File: src/rtl/wisc_pkg.sv
// Shared definitions for the 16-bit WISC core front end: reset/halt
// defaults, the fetch-stage state encoding and the HLT opcode decode.
package wisc_pkg;

  localparam logic [15:0] RESET_PC_DEFAULT    = 16'h0000;
  localparam logic [3:0]  HALT_OPCODE_DEFAULT = 4'hF;
  localparam logic [15:0] PC_STEP             = 16'h0002;

  typedef enum logic [2:0] {
    ST_START = 3'd0,
    ST_FETCH = 3'd1,
    ST_HOLD  = 3'd2,
    ST_DRAIN = 3'd3,
    ST_HALT  = 3'd4
  } fetch_state_e;

  // True when the instruction word carries the halt opcode in its top nibble.
  function automatic logic is_halt_op(input logic [15:0] instr, input logic [3:0] opcode);
    return (instr[15:12] == opcode);
  endfunction

endpackage

File: src/rtl/adder16.sv
// Plain 16-bit modulo adder; carry out is intentionally dropped so that
// address arithmetic wraps (16'hFFFE + 2 = 16'h0000).
module adder16 (
  input  logic [15:0] a,
  input  logic [15:0] b,
  output logic [15:0] sum
);

  assign sum = a + b;

endmodule

File: src/rtl/fetch_fsm.sv
// Fetch-stage control: owns the state register, the registered imem_req and
// halted flags, and decodes per-cycle strobes that steer the datapath.
module fetch_fsm
  import wisc_pkg::*;
(
  input  logic clk,
  input  logic rst_n,
  input  logic stall,
  input  logic br_taken,
  input  logic imem_ready,
  input  logic halt_hit,
  output logic imem_req,
  output logic halted,
  output logic from_hold,
  output logic start_fetch,
  output logic redirect,
  output logic redirect_addr,
  output logic drain_done,
  output logic advance,
  output logic load_ifid,
  output logic capture_hold,
  output logic bubble
);

  fetch_state_e state_r;
  fetch_state_e next_state_s;
  logic         imem_req_r;
  logic         halted_r;

  // The IF/ID source word comes from the hold buffer only while parked in HOLD.
  assign from_hold = (state_r == ST_HOLD);

  // Next-state and datapath strobes; a taken branch always outranks stall and returning data.
  always_comb begin
    next_state_s  = state_r;
    start_fetch   = 1'b0;
    redirect      = 1'b0;
    redirect_addr = 1'b0;
    drain_done    = 1'b0;
    advance       = 1'b0;
    load_ifid     = 1'b0;
    capture_hold  = 1'b0;
    bubble        = 1'b0;
    case (state_r)
      ST_START: begin
        next_state_s = ST_FETCH;
        if (br_taken) begin
          redirect      = 1'b1;
          redirect_addr = 1'b1;
        end else begin
          start_fetch   = 1'b1;
        end
      end
      ST_FETCH: begin
        if (br_taken) begin
          redirect = 1'b1;
          if (imem_ready) begin
            // Data returned this cycle is simply dropped; restart at the target.
            redirect_addr = 1'b1;
            next_state_s  = ST_FETCH;
          end else begin
            // Request still in flight: keep the old address on the bus until it completes.
            next_state_s  = ST_DRAIN;
          end
        end else if (imem_ready && !stall) begin
          load_ifid = 1'b1;
          if (halt_hit) begin
            next_state_s = ST_HALT;
          end else begin
            advance      = 1'b1;
            next_state_s = ST_FETCH;
          end
        end else if (imem_ready) begin
          capture_hold = 1'b1;
          next_state_s = ST_HOLD;
        end else if (!stall) begin
          bubble       = 1'b1;
          next_state_s = ST_FETCH;
        end else begin
          next_state_s = ST_FETCH;
        end
      end
      ST_HOLD: begin
        if (br_taken) begin
          redirect      = 1'b1;
          redirect_addr = 1'b1;
          next_state_s  = ST_FETCH;
        end else if (!stall) begin
          load_ifid = 1'b1;
          if (halt_hit) begin
            next_state_s = ST_HALT;
          end else begin
            advance      = 1'b1;
            next_state_s = ST_FETCH;
          end
        end else begin
          next_state_s = ST_HOLD;
        end
      end
      ST_DRAIN: begin
        if (br_taken) begin
          redirect = 1'b1;
        end else begin
          redirect = 1'b0;
        end
        if (imem_ready) begin
          next_state_s = ST_FETCH;
          if (br_taken) begin
            redirect_addr = 1'b1;
          end else begin
            drain_done    = 1'b1;
          end
        end else begin
          next_state_s = ST_DRAIN;
        end
      end
      ST_HALT: begin
        if (br_taken) begin
          redirect      = 1'b1;
          redirect_addr = 1'b1;
          next_state_s  = ST_FETCH;
        end else begin
          next_state_s  = ST_HALT;
        end
      end
      default: begin
        next_state_s = ST_START;
      end
    endcase
  end

  // State register with imem_req/halted registered from the next state.
  always_ff @(posedge clk or negedge rst_n) begin
    if (!rst_n) begin
      state_r    <= ST_START;
      imem_req_r <= 1'b0;
      halted_r   <= 1'b0;
    end else begin
      state_r    <= next_state_s;
      imem_req_r <= (next_state_s == ST_FETCH) || (next_state_s == ST_DRAIN);
      halted_r   <= (next_state_s == ST_HALT);
    end
  end

  assign imem_req = imem_req_r;
  assign halted   = halted_r;

endmodule

File: src/rtl/fetch_stage.sv
// Instruction-fetch stage: architectural PC, fetch address, stall hold
// buffer and the IF/ID pipeline register. Control lives in fetch_fsm.
module fetch_stage
  import wisc_pkg::*;
#(
  parameter logic [15:0] RESET_PC    = RESET_PC_DEFAULT,
  parameter logic [3:0]  HALT_OPCODE = HALT_OPCODE_DEFAULT
) (
  input  logic        clk,
  input  logic        rst_n,
  input  logic        stall,
  input  logic        br_taken,
  input  logic [15:0] br_target,
  output logic        imem_req,
  output logic [15:0] imem_addr,
  input  logic        imem_ready,
  input  logic [15:0] imem_rdata,
  output logic        if_valid,
  output logic [15:0] if_pc,
  output logic [15:0] if_pc_plus2,
  output logic [15:0] if_instr,
  output logic        halted
);

  logic [15:0] pc_r;
  logic [15:0] fetch_addr_r;
  logic [15:0] hold_buf_r;
  logic        if_valid_r;
  logic [15:0] if_pc_r;
  logic [15:0] if_pc_plus2_r;
  logic [15:0] if_instr_r;

  logic [15:0] addr_plus2_s;
  logic [15:0] load_word_s;
  logic        halt_hit_s;
  logic        from_hold_s;
  logic        start_fetch_s;
  logic        redirect_s;
  logic        redirect_addr_s;
  logic        drain_done_s;
  logic        advance_s;
  logic        load_ifid_s;
  logic        capture_hold_s;
  logic        bubble_s;

  adder16 u_inc (
    .a   (fetch_addr_r),
    .b   (PC_STEP),
    .sum (addr_plus2_s)
  );

  assign load_word_s = from_hold_s ? hold_buf_r : imem_rdata;
  assign halt_hit_s  = is_halt_op(load_word_s, HALT_OPCODE);

  fetch_fsm u_fsm (
    .clk           (clk),
    .rst_n         (rst_n),
    .stall         (stall),
    .br_taken      (br_taken),
    .imem_ready    (imem_ready),
    .halt_hit      (halt_hit_s),
    .imem_req      (imem_req),
    .halted        (halted),
    .from_hold     (from_hold_s),
    .start_fetch   (start_fetch_s),
    .redirect      (redirect_s),
    .redirect_addr (redirect_addr_s),
    .drain_done    (drain_done_s),
    .advance       (advance_s),
    .load_ifid     (load_ifid_s),
    .capture_hold  (capture_hold_s),
    .bubble        (bubble_s)
  );

  // PC and fetch address; during DRAIN only pc follows the branch so the bus address stays put.
  always_ff @(posedge clk or negedge rst_n) begin
    if (!rst_n) begin
      pc_r         <= RESET_PC;
      fetch_addr_r <= RESET_PC;
    end else begin
      if (redirect_s) begin
        pc_r <= br_target;
      end else if (advance_s) begin
        pc_r <= addr_plus2_s;
      end
      if (redirect_addr_s) begin
        fetch_addr_r <= br_target;
      end else if (drain_done_s || start_fetch_s) begin
        fetch_addr_r <= pc_r;
      end else if (advance_s) begin
        fetch_addr_r <= addr_plus2_s;
      end
    end
  end

  // Parks a word that returned while decode was stalled.
  always_ff @(posedge clk or negedge rst_n) begin
    if (!rst_n) begin
      hold_buf_r <= 16'h0000;
    end else if (capture_hold_s) begin
      hold_buf_r <= imem_rdata;
    end
  end

  // IF/ID register: flush on redirect, load on accepted word, bubble on an unstalled wait.
  always_ff @(posedge clk or negedge rst_n) begin
    if (!rst_n) begin
      if_valid_r    <= 1'b0;
      if_pc_r       <= 16'h0000;
      if_pc_plus2_r <= 16'h0000;
      if_instr_r    <= 16'h0000;
    end else if (redirect_s) begin
      if_valid_r    <= 1'b0;
    end else if (load_ifid_s) begin
      if_valid_r    <= 1'b1;
      if_pc_r       <= fetch_addr_r;
      if_pc_plus2_r <= addr_plus2_s;
      if_instr_r    <= load_word_s;
    end else if (bubble_s) begin
      if_valid_r    <= 1'b0;
    end
  end

  assign imem_addr   = fetch_addr_r;
  assign if_valid    = if_valid_r;
  assign if_pc       = if_pc_r;
  assign if_pc_plus2 = if_pc_plus2_r;
  assign if_instr    = if_instr_r;

endmodule
File: config.mk
export PLATFORM = asap7
export DESIGN_NAME = fetch_stage
export DESIGN_NICKNAME = d
export VERILOG_FILES = /design/src/rtl/wisc_pkg.sv /design/src/rtl/adder16.sv /design/src/rtl/fetch_fsm.sv /design/src/rtl/fetch_stage.sv
export SDC_FILE = /design/constraint.sdc
export NUM_CORES = 1
export LEC_CHECK = 0
export ABC_AREA = 1
export BUFFER_PORTS_ARGS = -buffer_cell BUFx4_ASAP7_75t_R
export CAP_MARGIN = 30
export CORE_MARGIN = 1
export CORE_UTILIZATION = 45
export CORNER = TC
export DETAILED_ROUTE_END_ITERATION = 6
export PLACE_DENSITY_LB_ADDON = 0.15
export SLEW_MARGIN = 40
export SYNTH_ARGS = -nofsm -noshare
export SYNTH_HDL_FRONTEND = slang
export SYNTH_SLANG_ARGS = --single-unit
File: constraint.sdc
# times in ps, capacitances in fF
create_clock -name clk -period 1020 [get_ports clk]
set_clock_uncertainty 15 [all_clocks]
set_input_delay 102 -clock clk [delete_from_list [all_inputs] [get_ports clk]]
set_output_delay 102 -clock clk [all_outputs]
set_load 10 [all_outputs]
=== Word-level counts from Yosys, hierarchy flattened ===
Index checks and enable logic that the tools add are counted.

* Muxes and demuxes: 45
* Add/subtract/negate cells: 1
* Bitwise gates (word level): 1
* Reduce and logical (&&, ||, !) cells: 11
* Equality and inequality tests: 8

{| class="wikitable"
|+ Operators with widths
! cell !! number
|-
| two-way mux 16 bit || 5
|-
| two-way mux 1 bit || 28
|-
| two-way mux 3 bit || 6
|-
| adder 16 x 2 -> 16 bit (second input constant) || 1
|-
| one-hot mux 3 bit (5 select lines) || 1
|-
| equality test 3 x 2 -> 1 bit (second input constant) || 3
|-
| equality test 3 x 1 -> 1 bit (second input constant) || 2
|-
| equality test 3 bit (second input constant) || 2
|-
| nonzero test 3 bit || 2
|-
| OR reduction 5 bit || 1
|-
| equality test 4 bit (second input constant) || 1
|-
| two-way mux 2 bit || 2
|-
| one-hot mux 1 bit (2 select lines) || 2
|-
| logical NOT 3 bit || 1
|-
| one-hot mux 1 bit (3 select lines) || 1
|-
| OR reduction 3 bit || 1
|-
| logical OR 1 bit || 2
|-
| AND reduction 2 bit || 1
|-
| nonzero test 2 bit || 1
|-
| logical AND 1 bit || 1
|-
| logical NOT 1 bit || 1
|-
| inverter 1 bit || 1
|}

* Word-level logic and storage cells: 76
* Bits in registers: 102
* Bits of input ports: 37

=== Logic depth before layout (Yosys ltp) ===
Gate-level depths: netlist (run 1).

* Depth in word-level cells: 10
* Gate-level depth with buffers: 12
* Gate-level depth less buffers: 9

=== By module ===
Synthesis (run 1) repeated with hierarchy kept, for this count alone.

* Cell total of the unflattened synthesis: 743
* Area, all modules: 100.238 sq um

{| class="wikitable"
|+ Modules (own cells, without submodules)
! module !! sequential area each (sq um) !! area an instance (sq um) !! instances !! cells each
|-
| fetch_stage || 36.771 || 73.469 || 1 || 510
|-
| adder16 || 0.000 || 20.864 || 1 || 186
|-
| fetch_fsm || 1.137 || 5.905 || 1 || 47
|}

=== Worst setup path before layout (run 1) ===
Ideal clock, no wire load.

* Path type: reg2reg
* From: register u_fsm.state_r[1]
* To: register fetch_addr_r[9] (netlist: imem_addr[9])
* Cell stages (with the launch flop): 11
* Data required time: 980.9 ps
* Path slack: 675.2 ps
* Arrival: 305.7 ps
* Buffers on the path: 3
* Cell sequence: DFFASRHQNx1 > BUFx2 > OAI21x1 > NAND2x1 > BUFx3 > INVx1 > BUFx4f > NOR2x1 > OAI21x1 > NAND2x1 > NAND2x1

* Word-level cells in the longest chain between the ends: 8

{| class="wikitable"
|+ RTL lines
! what !! RTL line !! text
|-
| start: declaration || fetch_fsm.sv:25 || <nowiki>fetch_state_e state_r;</nowiki>
|-
| start signal: assignment || fetch_fsm.sv:139 || <nowiki>state_r <= next_state_s;</nowiki>
|-
| equality test 3 x 2 -> 1 bit || fetch_fsm.sv:31, fetch_fsm.sv:44 ||
|-
| two-way mux 16 bit || fetch_stage.sv:52 || <nowiki>assign load_word_s = from_hold_s ? hold_buf_r : imem_rdata;</nowiki>
|-
| equality test 4 bit || wisc_pkg.sv:19 || <nowiki>return (instr[15:12] == opcode);</nowiki>
|-
| two-way mux 1 bit || fetch_fsm.sv:67, fetch_fsm.sv:90 ||
|-
| two-way mux 1 bit, on equally long branches || fetch_fsm.sv:88, fetch_fsm.sv:65 ||
|-
| two-way mux 1 bit, on equally long branches || fetch_fsm.sv:84, fetch_fsm.sv:55 ||
|-
| one-hot mux 1 bit (2 select lines) || fetch_fsm.sv:44 || <nowiki>case (state_r)</nowiki>
|-
| nonzero test 3 bit (no line) || n/a ||
|-
| end signal: assignment || fetch_stage.sv:87 || <nowiki>fetch_addr_r <= br_target;</nowiki>
|-
| end signal: assignment || fetch_stage.sv:89 || <nowiki>fetch_addr_r <= pc_r;</nowiki>
|-
| end signal: assignment || fetch_stage.sv:91 || <nowiki>fetch_addr_r <= addr_plus2_s;</nowiki>
|-
| end: declaration || fetch_stage.sv:26 || <nowiki>logic [15:0] fetch_addr_r;</nowiki>
|}

Parallel ways exist; a longest one is shown, timed or not.
A chain may end at the register's enable or synchronous reset.

=== Worst setup path in the final report (run 1) ===
* From: register u_fsm.state_r[1]
* To: register pc_r[4]

* Word-level cells in the longest chain between the ends: 8

{| class="wikitable"
|+ RTL lines
! what !! RTL line !! text
|-
| equality test 3 x 2 -> 1 bit || fetch_fsm.sv:31, fetch_fsm.sv:44 ||
|-
| two-way mux 16 bit || fetch_stage.sv:52 ||
|-
| equality test 4 bit || wisc_pkg.sv:19 ||
|-
| two-way mux 1 bit || fetch_fsm.sv:67, fetch_fsm.sv:90 ||
|-
| two-way mux 1 bit, on equally long branches || fetch_fsm.sv:88, fetch_fsm.sv:65 ||
|-
| two-way mux 1 bit, on equally long branches || fetch_fsm.sv:84, fetch_fsm.sv:55 ||
|-
| one-hot mux 1 bit (2 select lines) || fetch_fsm.sv:44 ||
|-
| nonzero test 2 bit (no line) || n/a ||
|-
| end signal: assignment || fetch_stage.sv:82 || <nowiki>pc_r <= br_target;</nowiki>
|-
| end signal: assignment || fetch_stage.sv:84 || <nowiki>pc_r <= addr_plus2_s;</nowiki>
|-
| end: declaration || fetch_stage.sv:25 || <nowiki>logic [15:0] pc_r;</nowiki>
|}

Parallel ways exist; a longest one is shown, timed or not.

==> qor.csv, run 1 <==
stage,metric,value,unit
status,status,"finished, final reports clean",
clock_network,Post-CTS Hold Buffers,0,
floorplanning,core region area,190.4,sq um
timing,Fmax achieved,1623,MHz
timing,fin worst setup slack,403.8,ps
timing,fin crit share,60.41,%
grt,vias in the first global route,5715,
detailed_routing,Via density,6.289,
worst_setup_path,worst path arrival time,661,ps
logic_synthesis,Synth Register Bits,99,
logic_synthesis,sequential area share after synthesis,43.40,%
floorplanning,Die X,15.86,um
layout,diode count,0,
logic_synthesis,Syn Inst Count,660,
detailed_routing,wire length on M4,148,um
logic_synthesis,largest family of logic cells by synthesized area,simple AND/OR/NAND/NOR gates,
worst_setup_path,Slowest Stage Delay on Critical Path,125,ps
detailed_routing,M3 routed WL,888,um
clock_network,Clock transition at path regs,28,ps
logic_synthesis,compound-gate portion of the synthesized area,19.91,%
layout,Layout area overhead,20.98,%
logic_synthesis,Synth area leaders,"DFFASRHQNx1, NAND2x1, AO21x1",
grt,largest net degree at the start of global routing,71,
power_and_ir_drop,VDD IR max,1.678,mV
logic_synthesis,Syn Area/Cell,0.1310,sq um
worst_setup_path,worst-path cell chain,"INVx2, NAND3x2, INVx1, OAI21x1, BUFx6f, INVx3, OAI21x1, NAND2x2, NAND2x1, NAND2x1",
logic_synthesis,simple-gate share of the synthesized area,26.22,%
place,IO Port Bufs,103,
detailed_routing,WL/cell,1.847,um
detailed_routing,vias,6000,
clock_network,post-CTS resize count,0,
timing,Fin. Hold Viols,0,
detailed_routing,final wirelength,1762,um
grt,first-pass GRT wire length,2800,um
timing,crit path time final,616.2,ps
timing,Fin Setup TNS,0,ps
power_and_ir_drop,P_leak,0.07030,uW
worst_setup_path,crit path kind,flip-flop to flip-flop,
detailed_routing,wire length on M2,664,um
logic_synthesis,Synth top area share,43.40,%
timing,"Setup violations, final",0,
timing,max-slew violation count,0,
floorplanning,initial core utilization,45.43,%
clock_network,clock sink total,99,
timing,Max-slew headroom,48.00,%
clock_network,CTS max path bufs,2,
worst_setup_path,"Slowest-stage cell, CP",DFFASRHQNx1,
clock_network,CTS tree,built,
logic_synthesis,largest area contributor in the synthesized netlist,DFFASRHQNx1,
worst_hold_path,min-delay worst type,input pin to asynchronous set/reset pin,
logic_synthesis,synth warn,1,
detailed_routing,number of DRC markers in iteration 0,123,
timing,RSZ-0062 raised after global routing,no,
detailed_routing,Initial DRT Pass Iterations,4,
worst_setup_path,crit end category,flip-flop,
floorplanning,row count,51,
logic_synthesis,Synth cell types,29,
power_and_ir_drop,Power Dens Cells,6790,nW/um^2
floorplanning,die area,251.6,sq um
logic_synthesis,synthesized area,86.47,sq um
run,max_cap viols,0,
detailed_routing,ANT nets after route,0,
layout,post-layout util,54.96,%
worst_setup_path,WP data required,1065,ps
grt,grt total ovfl,0,
worst_setup_path,Worst Path Max Fanout,70,
clock_network,# Post-CTS Setup Buffers,0,
clock_network,Clock Latency Late Sink,66,ps
place,GPL Wtd Cong,0.5381,
detailed_routing,drt drc,0,
place,pre-CTS setup slack,401.1,ps
clock_network,clock buffer count from CTS,9,
floorplanning,Die Y,15.86,um
clock_network,CTS H-tree depth,3,
floorplanning,io pins,104,
clock_network,CTS root buf,BUFx4,
grt,gr usage total,8.741,%
place,hpwl dp,1335,um
timing,worst-margin pin slew,166.4,ps
logic_synthesis,XOR/XNOR share of the synthesized area,1.298,%
logic_synthesis,adder-cell share of the synthesized area,0,%
timing,Fin Hold WS,22.85,ps
power_and_ir_drop,Tot Pwr,710.3,uW
layout,final net count,887,
worst_setup_path,R2R depth,10,
worst_setup_path,Setup crit start kind,flip-flop,
layout,layout cell share with drive strength beyond 1,23.36,%
-- final timing paths --
path,from,to,slack (ps)
max,u_fsm.state_r[1],pc_r[4],404
min,rst_n,if_pc[11],23
max reg2reg,u_fsm.state_r[1],pc_r[4],404
min reg2reg,pc_r[15],pc_r[15],43
max in group asynchronous,rst_n,hold_buf_r[14],887
min in group clk,pc_r[15],pc_r[15],43
-- metrics by stage --
stage               instances  area [sq um]
floorplan                 758         90.76
global placement          931         101.4
global route              954         104.6
finish                    954         104.6
detailed placement        941         103.3
CTS                       954         104.6
-- worst max-delay path: cells and delay by family, from the launching register on --
family,cells,cell delay [ps]
buffers and inverters,4,191
AO/OA/AOI/OAI,2,91
flip-flops,1,125
AND/OR/NAND/NOR,4,173
-- kinds of logic after synthesis --
group                  after synthesis
AO/OA/AOI/OAI                      169
XOR/XNOR                             7
buffers and inverters              140
flip-flops                          99
other                                1
AND/OR/NAND/NOR                    244
-- sequential cells by signal (all words and copies together) (netlist names) --
| signal | cells |
|---|---|
| if_instr | 16 |
| u_fsm.halted | 1 |
| hold_buf_r | 16 |
| u_fsm.state_r | 2 |
| pc_r | 16 |
| if_pc | 16 |
| if_pc_plus2 | 15 |
| imem_addr | 16 |
| if_valid | 1 |
-- final cells by class --
type	instances	area [sq um]
fill	1023	85.75
multi-input combinational	420	41.01
sequential	99	37.53
timing repair buffer	115	12.60
inverter	106	4.811
tie	99	4.330
tap	102	2.974
clock buffer	11	1.196
clock inverter	2	0.1604
-- routing by layer --
metal  share of wire [%]  up-vias  GRT usage, %
M2                    38     3289         19.96
M7                     0        -             0
M4                   8.4       77         2.322
M3                    50      312         18.11
M1                     -     2320             -
M5                   3.5        2         2.264
M6                     0        0             0
-- cells in the final DEF, fill, tap and decap left out, drive strengths merged --
master / netlist / routed
BUF: 34 / 126
INV: 106 / 108
DFFASRHQN: 99 / 99
TIEHI: 1 / 99
NAND2: 94 / 94
AO21: 86 / 86
NOR2: 83 / 83
OAI21: 48 / 48
AND2: 44 / 44
AOI21: 22 / 22
OA21: 7 / 7
XOR2: 7 / 7
NAND3: 7 / 7
AND3: 6 / 6
NOR3: 5 / 5
AOI22: 4 / 4
OR3: 3 / 3
AND4: 2 / 2
OA211: 1 / 1
AO32: 1 / 1
-- synth_stat cells --
master	count
XOR2x2	7
NAND2x2	3
AO32x1	1
INVx2	2
AO21x1	86
INVx3	2
AOI22x1	4
NAND3x1	6
AND4x1	2
INVx1	100
AND2x2	44
TIEHIx1	1
BUFx2	23
AOI21x1	22
BUFx4f	1
INVx4	2
AND3x1	6
OR3x1	3
BUFx6f	7
NOR2x1	81
NAND3x2	1
NOR2x2	2
OA211x2	1
OAI21x1	48
NOR3x1	5
OA21x2	7
BUFx3	3
DFFASRHQNx1	99
NAND2x1	91
-- power by group --
part	total (uW)	internal [uW]	switching, uW	leakage [uW]
clock	58.4	22.0	36.5	0.00163
sequential	214	179	34.7	0.0166
combinational	438	157	281	0.0520
total	710	358	352	0.0703
Power figures use the tool's default switching activity.
==> inputs of run 2 (changes only) <==
--- a/config.mk
+++ b/config.mk
@@ -5,7 +5,7 @@
 export SDC_FILE = /design/constraint.sdc
 export NUM_CORES = 1
 export LEC_CHECK = 0
-export ABC_AREA = 1
+export ABC_AREA = 0
 export BUFFER_PORTS_ARGS = -buffer_cell BUFx4_ASAP7_75t_R
 export CAP_MARGIN = 30
 export CORE_MARGIN = 1
==> constraint.sdc (replaced) <==
# times in ps, capacitances in fF
create_clock -name clk -period 500 [get_ports clk]
set_clock_uncertainty 15 [all_clocks]
set_input_delay 50 -clock clk [delete_from_list [all_inputs] [get_ports clk]]
set_output_delay 50 -clock clk [all_outputs]
set_load 10 [all_outputs]
==> run 2 against run 1 <==
- setup slack worse by 330 ps
- via count grew 2.3%
- clock power grew to 2.6 times the previous value
- cell count decreased by 7.9%
- core utilization rose by 1.9 points
- critical path depth decreased by 5
- first-iteration DRC count is 30% higher
- count of clock-buffer cells in the layout rose by 3
- sequential share of layout area increased by 1.1 points
- routed wire length increased by 3.6%
- sequential power rose by 100%
- synthesized cell count is 13% lower
==> qor.csv, run 2 <==
stage,metric,value,unit
layout,layout cell share with drive strength beyond 1,36.11,%
floorplanning,die area,241.5,sq um
detailed_routing,drt drc,0,
power_and_ir_drop,Tot Pwr,1327,uW
timing,"Setup violations, final",0,
floorplanning,row count,49,
layout,final net count,813,
logic_synthesis,sequential area share after synthesis,45.49,%
detailed_routing,WL/cell,2.077,um
place,GPL Wtd Cong,0.5522,
clock_network,clock sink total,99,
clock_network,Clock Latency Late Sink,67,ps
timing,Fin Hold WS,4.725,ps
detailed_routing,top routing layer used,M5,
clock_network,CTS H-tree depth,3,
timing,fin crit share,85.02,%
logic_synthesis,Main synth FF type,DFFASRHQNx1,
grt,gr usage total,9.214,%
grt,largest net degree at the start of global routing,100,
place,IO Port Bufs,103,
detailed_routing,vias,6140,
timing,crit path time final,425.1,ps
status,status,"finished, final reports clean",
worst_setup_path,Slowest Stage Delay on Critical Path,99,ps
clock_network,# Post-CTS Setup Buffers,0,
worst_setup_path,"Slowest-stage cell, CP",DFFASRHQNx1,
clock_network,Clock transition at path regs,30,ps
timing,Fin. Hold Viols,0,
detailed_routing,ANT nets after route,0,
timing,Max-slew headroom,51.26,%
power_and_ir_drop,VDD IR max,2.818,mV
grt,first-pass GRT wire length,2896,um
logic_synthesis,most frequent cells after synthesis,"DFFASRHQNx1, INVx1, AO21x1",
worst_setup_path,worst-path cell chain,"INVx2, OR3x1, AO21x1, OA21x2, AO221x1",
layout,"commonest non-fill, non-tap cell in the layout",BUFx4,
worst_setup_path,Worst Path Max Fanout,20,
power_and_ir_drop,Power Dens Cells,13070,nW/um^2
timing,Fin Setup TNS,0,ps
grt,vias in the first global route,5724,
logic_synthesis,Synth top area share,45.49,%
timing,RSZ-0062 raised after global routing,no,
detailed_routing,Initial DRT Pass Iterations,4,
place,hpwl dp,1281,um
worst_setup_path,Setup crit start kind,flip-flop,
detailed_routing,M3 routed WL,937,um
logic_synthesis,Synth area leaders,"DFFASRHQNx1, AO21x1, OA211x2",
run,max_cap viols,0,
worst_setup_path,crit path kind,flip-flop to flip-flop,
worst_setup_path,cell family with most CP delay,compound AO/OA/AOI/OAI gates,
logic_synthesis,largest area contributor in the synthesized netlist,DFFASRHQNx1,
logic_synthesis,synthesized area,82.49,sq um
floorplanning,io pins,104,
timing,max-slew violation count,0,
logic_synthesis,Synth Register Bits,99,
clock_network,CTS root buf,BUFx4,
floorplanning,Die X,15.54,um
worst_setup_path,WP buf/inv,1,
clock_network,CTS max path bufs,2,
worst_setup_path,WP data required,534,ps
worst_hold_path,min-delay worst type,input pin to flip-flop,
detailed_routing,Via density,6.985,
timing,Fmax achieved,2352,MHz
worst_setup_path,crit end category,flip-flop,
detailed_routing,wire length on M2,662,um
layout,Layout area overhead,23.10,%
power_and_ir_drop,P_leak,0.07067,uW
logic_synthesis,Synth cell types,39,
floorplanning,initial core utilization,46.19,%
floorplanning,core region area,178.6,sq um
clock_network,post-CTS resize count,0,
clock_network,clock buffer count from CTS,9,
detailed_routing,wire length on M4,162,um
grt,grt total ovfl,0,
logic_synthesis,most common cell in the netlist,DFFASRHQNx1,
layout,"commonest cells after routing, fill and taps aside","BUFx4, DFFASRHQNx1, TIEHIx1",
logic_synthesis,Synth async-reset ratio,100.0,%
clock_network,CTS tree,built,
layout,diode count,0,
floorplanning,Die Y,15.54,um
logic_synthesis,Syn Area/Cell,0.1442,sq um
detailed_routing,number of DRC markers in iteration 0,160,
logic_synthesis,Syn Inst Count,572,
layout,post-layout util,56.86,%
timing,worst-margin pin slew,156.0,ps
logic_synthesis,synth warn,1,
worst_setup_path,worst path arrival time,459,ps
clock_network,Post-CTS Hold Buffers,27,
detailed_routing,final wirelength,1826,um
[run 2: cell types whose count changed after synthesis, moves of 11 or more]
cell,delta
AND2x2,-24
AND3x1,+14
AO21x1,-33
AO221x1,+11
AO31x2,+13
INVx1,-13
NAND2x1,-48
NOR2x1,-56
OA211x2,+33
OA21x2,+20
OAI21x1,-45
OR2x2,+16
[run 2: metrics by stage]
step / instances / cell area [sq um] / worst slack (ps)
finish: 879 / 101.6 / 74.89
global route: 879 / 101.6 / 64.86
CTS: 875 / 100.6 / 83.21
detailed placement: 832 / 96.67 / 87.22
global placement: 832 / 96.65 / 99.83
floorplan: 670 / 86.78 / 192.9
[run 2: cells by family after synthesis]
logic type,count (synthesis),synth area share (%)
flops,99,45.49
compound gates,187,27.66
simple gates,145,15.68
xor+xnor,8,1.573
other cells,1,0.05302
buf+inv,132,9.544
[run 2: cell type report]
type	count	area (sq um)
inverter	89	3.951
timing repair buffer	138	13.81
clock inverter	2	0.1604
tap	98	2.858
fill	927	77.06
tie	99	4.330
clock buffer	14	1.852
multi-input combinational	340	37.06
sequential	99	37.53
[run 2: worst paths after layout]
check / endpoint / startpoint / slack (ps) / depth (start not counted)
min in group asynchronous: if_pc_plus2[1] / rst_n / 15 / 4
worst max-delay path: pc_r[13] / u_fsm.state_r[0] / 75 / 5
worst min register to register: if_instr[15] / if_instr[15] / 42 / 1
max in group asynchronous: if_pc_plus2[15] / rst_n / 365 / 5
worst max register to register: pc_r[13] / u_fsm.state_r[0] / 75 / 5
worst min-delay path: imem_addr[1] / br_target[1] / 5 / 3
[run 2: layer usage]
metal | track usage (%) | vias up
M3 | 19.02 | 397
M7 | 0 | -
M4 | 2.296 | 72
M6 | 0 | 0
M5 | 2.990 | 0
M1 | - | 2241
M2 | 20.67 | 3430
[run 2: where the power goes]
group          total, uW  switching [uW]  internal, uW
combinational        747             465           282
sequential           431            73.0           358
clock                150            78.8          71.0
total               1330             617           711
[run 2: worst min-delay path: cells and delay by family]
kind            cells  cell delay [ps]
buf+inv             2               35
compound gates      1               18
==> inputs of run 3 (changes only) <==
--- a/config.mk
+++ b/config.mk
@@ -9,7 +9,7 @@
 export BUFFER_PORTS_ARGS = -buffer_cell BUFx4_ASAP7_75t_R
 export CAP_MARGIN = 30
 export CORE_MARGIN = 1
-export CORE_UTILIZATION = 45
+export CORE_UTILIZATION = 40
 export CORNER = TC
 export DETAILED_ROUTE_END_ITERATION = 6
 export PLACE_DENSITY_LB_ADDON = 0.15
==> run 3 against run 2 <==
- die area grew 11%
- core utilization shrank 5.9 points
- largest cell class unchanged
- routed wire length grew 3.6%
- critical endpoint is now imem_addr[5]
- cell count grew 1.0%
- setup slack gained 32 ps
- largest power group unchanged
==> qor.csv, run 3 (same netlist as run 2, synthesis figures left out) <==
stage,metric,value,unit
timing,"Setup violations, final",0,
clock_network,CTS max path bufs,2,
worst_setup_path,crit path kind,flip-flop to flip-flop,
detailed_routing,number of DRC markers in iteration 0,202,
timing,RSZ-0062 raised after global routing,no,
clock_network,post-CTS resize count,0,
detailed_routing,ANT nets after route,0,
place,IO Port Bufs,103,
detailed_routing,drt drc,0,
timing,Fin Setup TNS,0,ps
timing,Max-slew headroom,59.31,%
worst_hold_path,min-delay src,br_target[14],
clock_network,# Post-CTS Setup Buffers,0,
layout,final net count,816,
floorplanning,row count,52,
floorplanning,io pins,104,
worst_setup_path,worst path arrival time,430,ps
floorplanning,Die X,16.36,um
run,max_cap viols,0,
power_and_ir_drop,VDD IR max,3.349,mV
detailed_routing,wire length on M2,694,um
floorplanning,die area,267.7,sq um
grt,gr usage total,8.789,%
layout,"commonest cells after routing, fill and taps aside","BUFx4, DFFASRHQNx1, TIEHIx1",
clock_network,CTS H-tree depth,3,
floorplanning,initial core utilization,41.06,%
detailed_routing,wire length on M4,164,um
power_and_ir_drop,Power Dens Cells,12820,nW/um^2
worst_setup_path,Setup crit start kind,flip-flop,
clock_network,Post-CTS Hold Buffers,30,
worst_setup_path,WP data required,536,ps
place,hpwl dp,1358,um
worst_setup_path,Crit Reg-Reg Startpoint,u_fsm.state_r[0],
worst_setup_path,crit end category,flip-flop,
grt,grt total ovfl,0,
detailed_routing,M3 routed WL,972,um
place,Placed Cells incl. Taps,842,
clock_network,CTS tree,built,
worst_hold_path,min-delay worst type,input pin to flip-flop,
detailed_routing,top routing layer used,M5,
clock_network,Clock transition at path regs,33,ps
timing,Fin. Hold Viols,0,
timing,fin worst setup slack,106.6,ps
detailed_routing,Initial DRT Pass Iterations,3,
detailed_routing,WL/cell,2.130,um
layout,diode count,0,
layout,fin cells,888,
floorplanning,Die Y,16.36,um
grt,first-pass GRT wire length,2983,um
detailed_routing,vias,6119,
timing,worst-margin pin slew,130.2,ps
detailed_routing,Via density,6.891,
detailed_routing,final wirelength,1891,um
place,GPL Wtd Cong,0.5503,
grt,vias in the first global route,5713,
timing,max-slew violation count,0,
power_and_ir_drop,Tot Pwr,1311,uW
status,status,"finished, final reports clean",
timing,fin crit share,78.69,%
timing,crit path time final,393.4,ps
worst_setup_path,Worst Path Max Fanout,14,
clock_network,clock buffer count from CTS,9,
grt,largest net degree at the start of global routing,43,
clock_network,CTS root buf,BUFx4,
power_and_ir_drop,P_leak,0.07059,uW
timing,Fmax achieved,2542,MHz
worst_setup_path,Critical Path Source,u_fsm.state_r[0],
layout,Layout area overhead,24.00,%
clock_network,clock sink total,99,
place,pre-CTS setup slack,112.0,ps
clock_network,Clock Latency Late Sink,68,ps
layout,layout cell share with drive strength beyond 1,36.35,%
floorplanning,core region area,200.9,sq um
layout,"commonest non-fill, non-tap cell in the layout",BUFx4,
-- run 3: cell types whose count changed in the layout (fill, tap and decap cells not counted) --
cell          delta
INVx4            -1
BUFx3            +1
INVx6            +1
BUFx10           -2
CKINVDCx5p33     +1
BUFx6f           +1
CKINVDCx6p67     +2
BUFx2            +1
INVx3            +2
BUFx8            -3
-- run 3: through the flow --
step,hold WS (ps),utilization [%],area [sq um]
after floorplan,13.84,-,86.78
after global placement,43.12,48.31,97.06
after detailed placement,42.84,48.69,97.83
after CTS,4.386,50.91,102.3
after global routing,1.243,50.91,102.3
final,7.181,50.91,102.3
-- run 3: cell type report --
type                       count  area (sq um)
fill                        1085         98.62
sequential                    99         37.53
multi-input combinational    340         37.06
timing repair buffer         141         14.11
tie                           99         4.330
inverter                      89         3.951
tap                          104         3.033
clock inverter                 7         1.356
clock buffer                   9        0.9185
-- run 3: critical path, stage by stage, from the launching register on --
cell and delay, ps:
DFFASRHQNx1 98, INVx2 25, OR3x1 65, AOI21x1 67, AO21x2 66, AO31x2 34
-- run 3: where the power goes --
group	internal (uW)	leakage, uW	switching, uW
clock	42.0	0.00195	91.5
combinational	283	0.0511	465
sequential	357	0.0176	72.3
total	682	0.0706	629
-- run 3: metal layers --
layer	vias to the layer above	global-route usage, %
M7	-	0
M6	0	0
M5	0	2.497
M4	67	2.524
M3	369	18.74
M2	3436	19.06
M1	2247	-
-- run 3: worst paths after layout --
path / end / slack (ps) / depth (start not counted)
worst max-delay path: imem_addr[5] / 107 / 5
min in group asynchronous: if_pc[6] / 9 / 4
worst min-delay path: pc_r[14] / 7 / 3
worst max register to register: imem_addr[5] / 107 / 5
worst min register to register: if_instr[11] / 41 / 1
max in group asynchronous: u_fsm.halted / 399 / 4
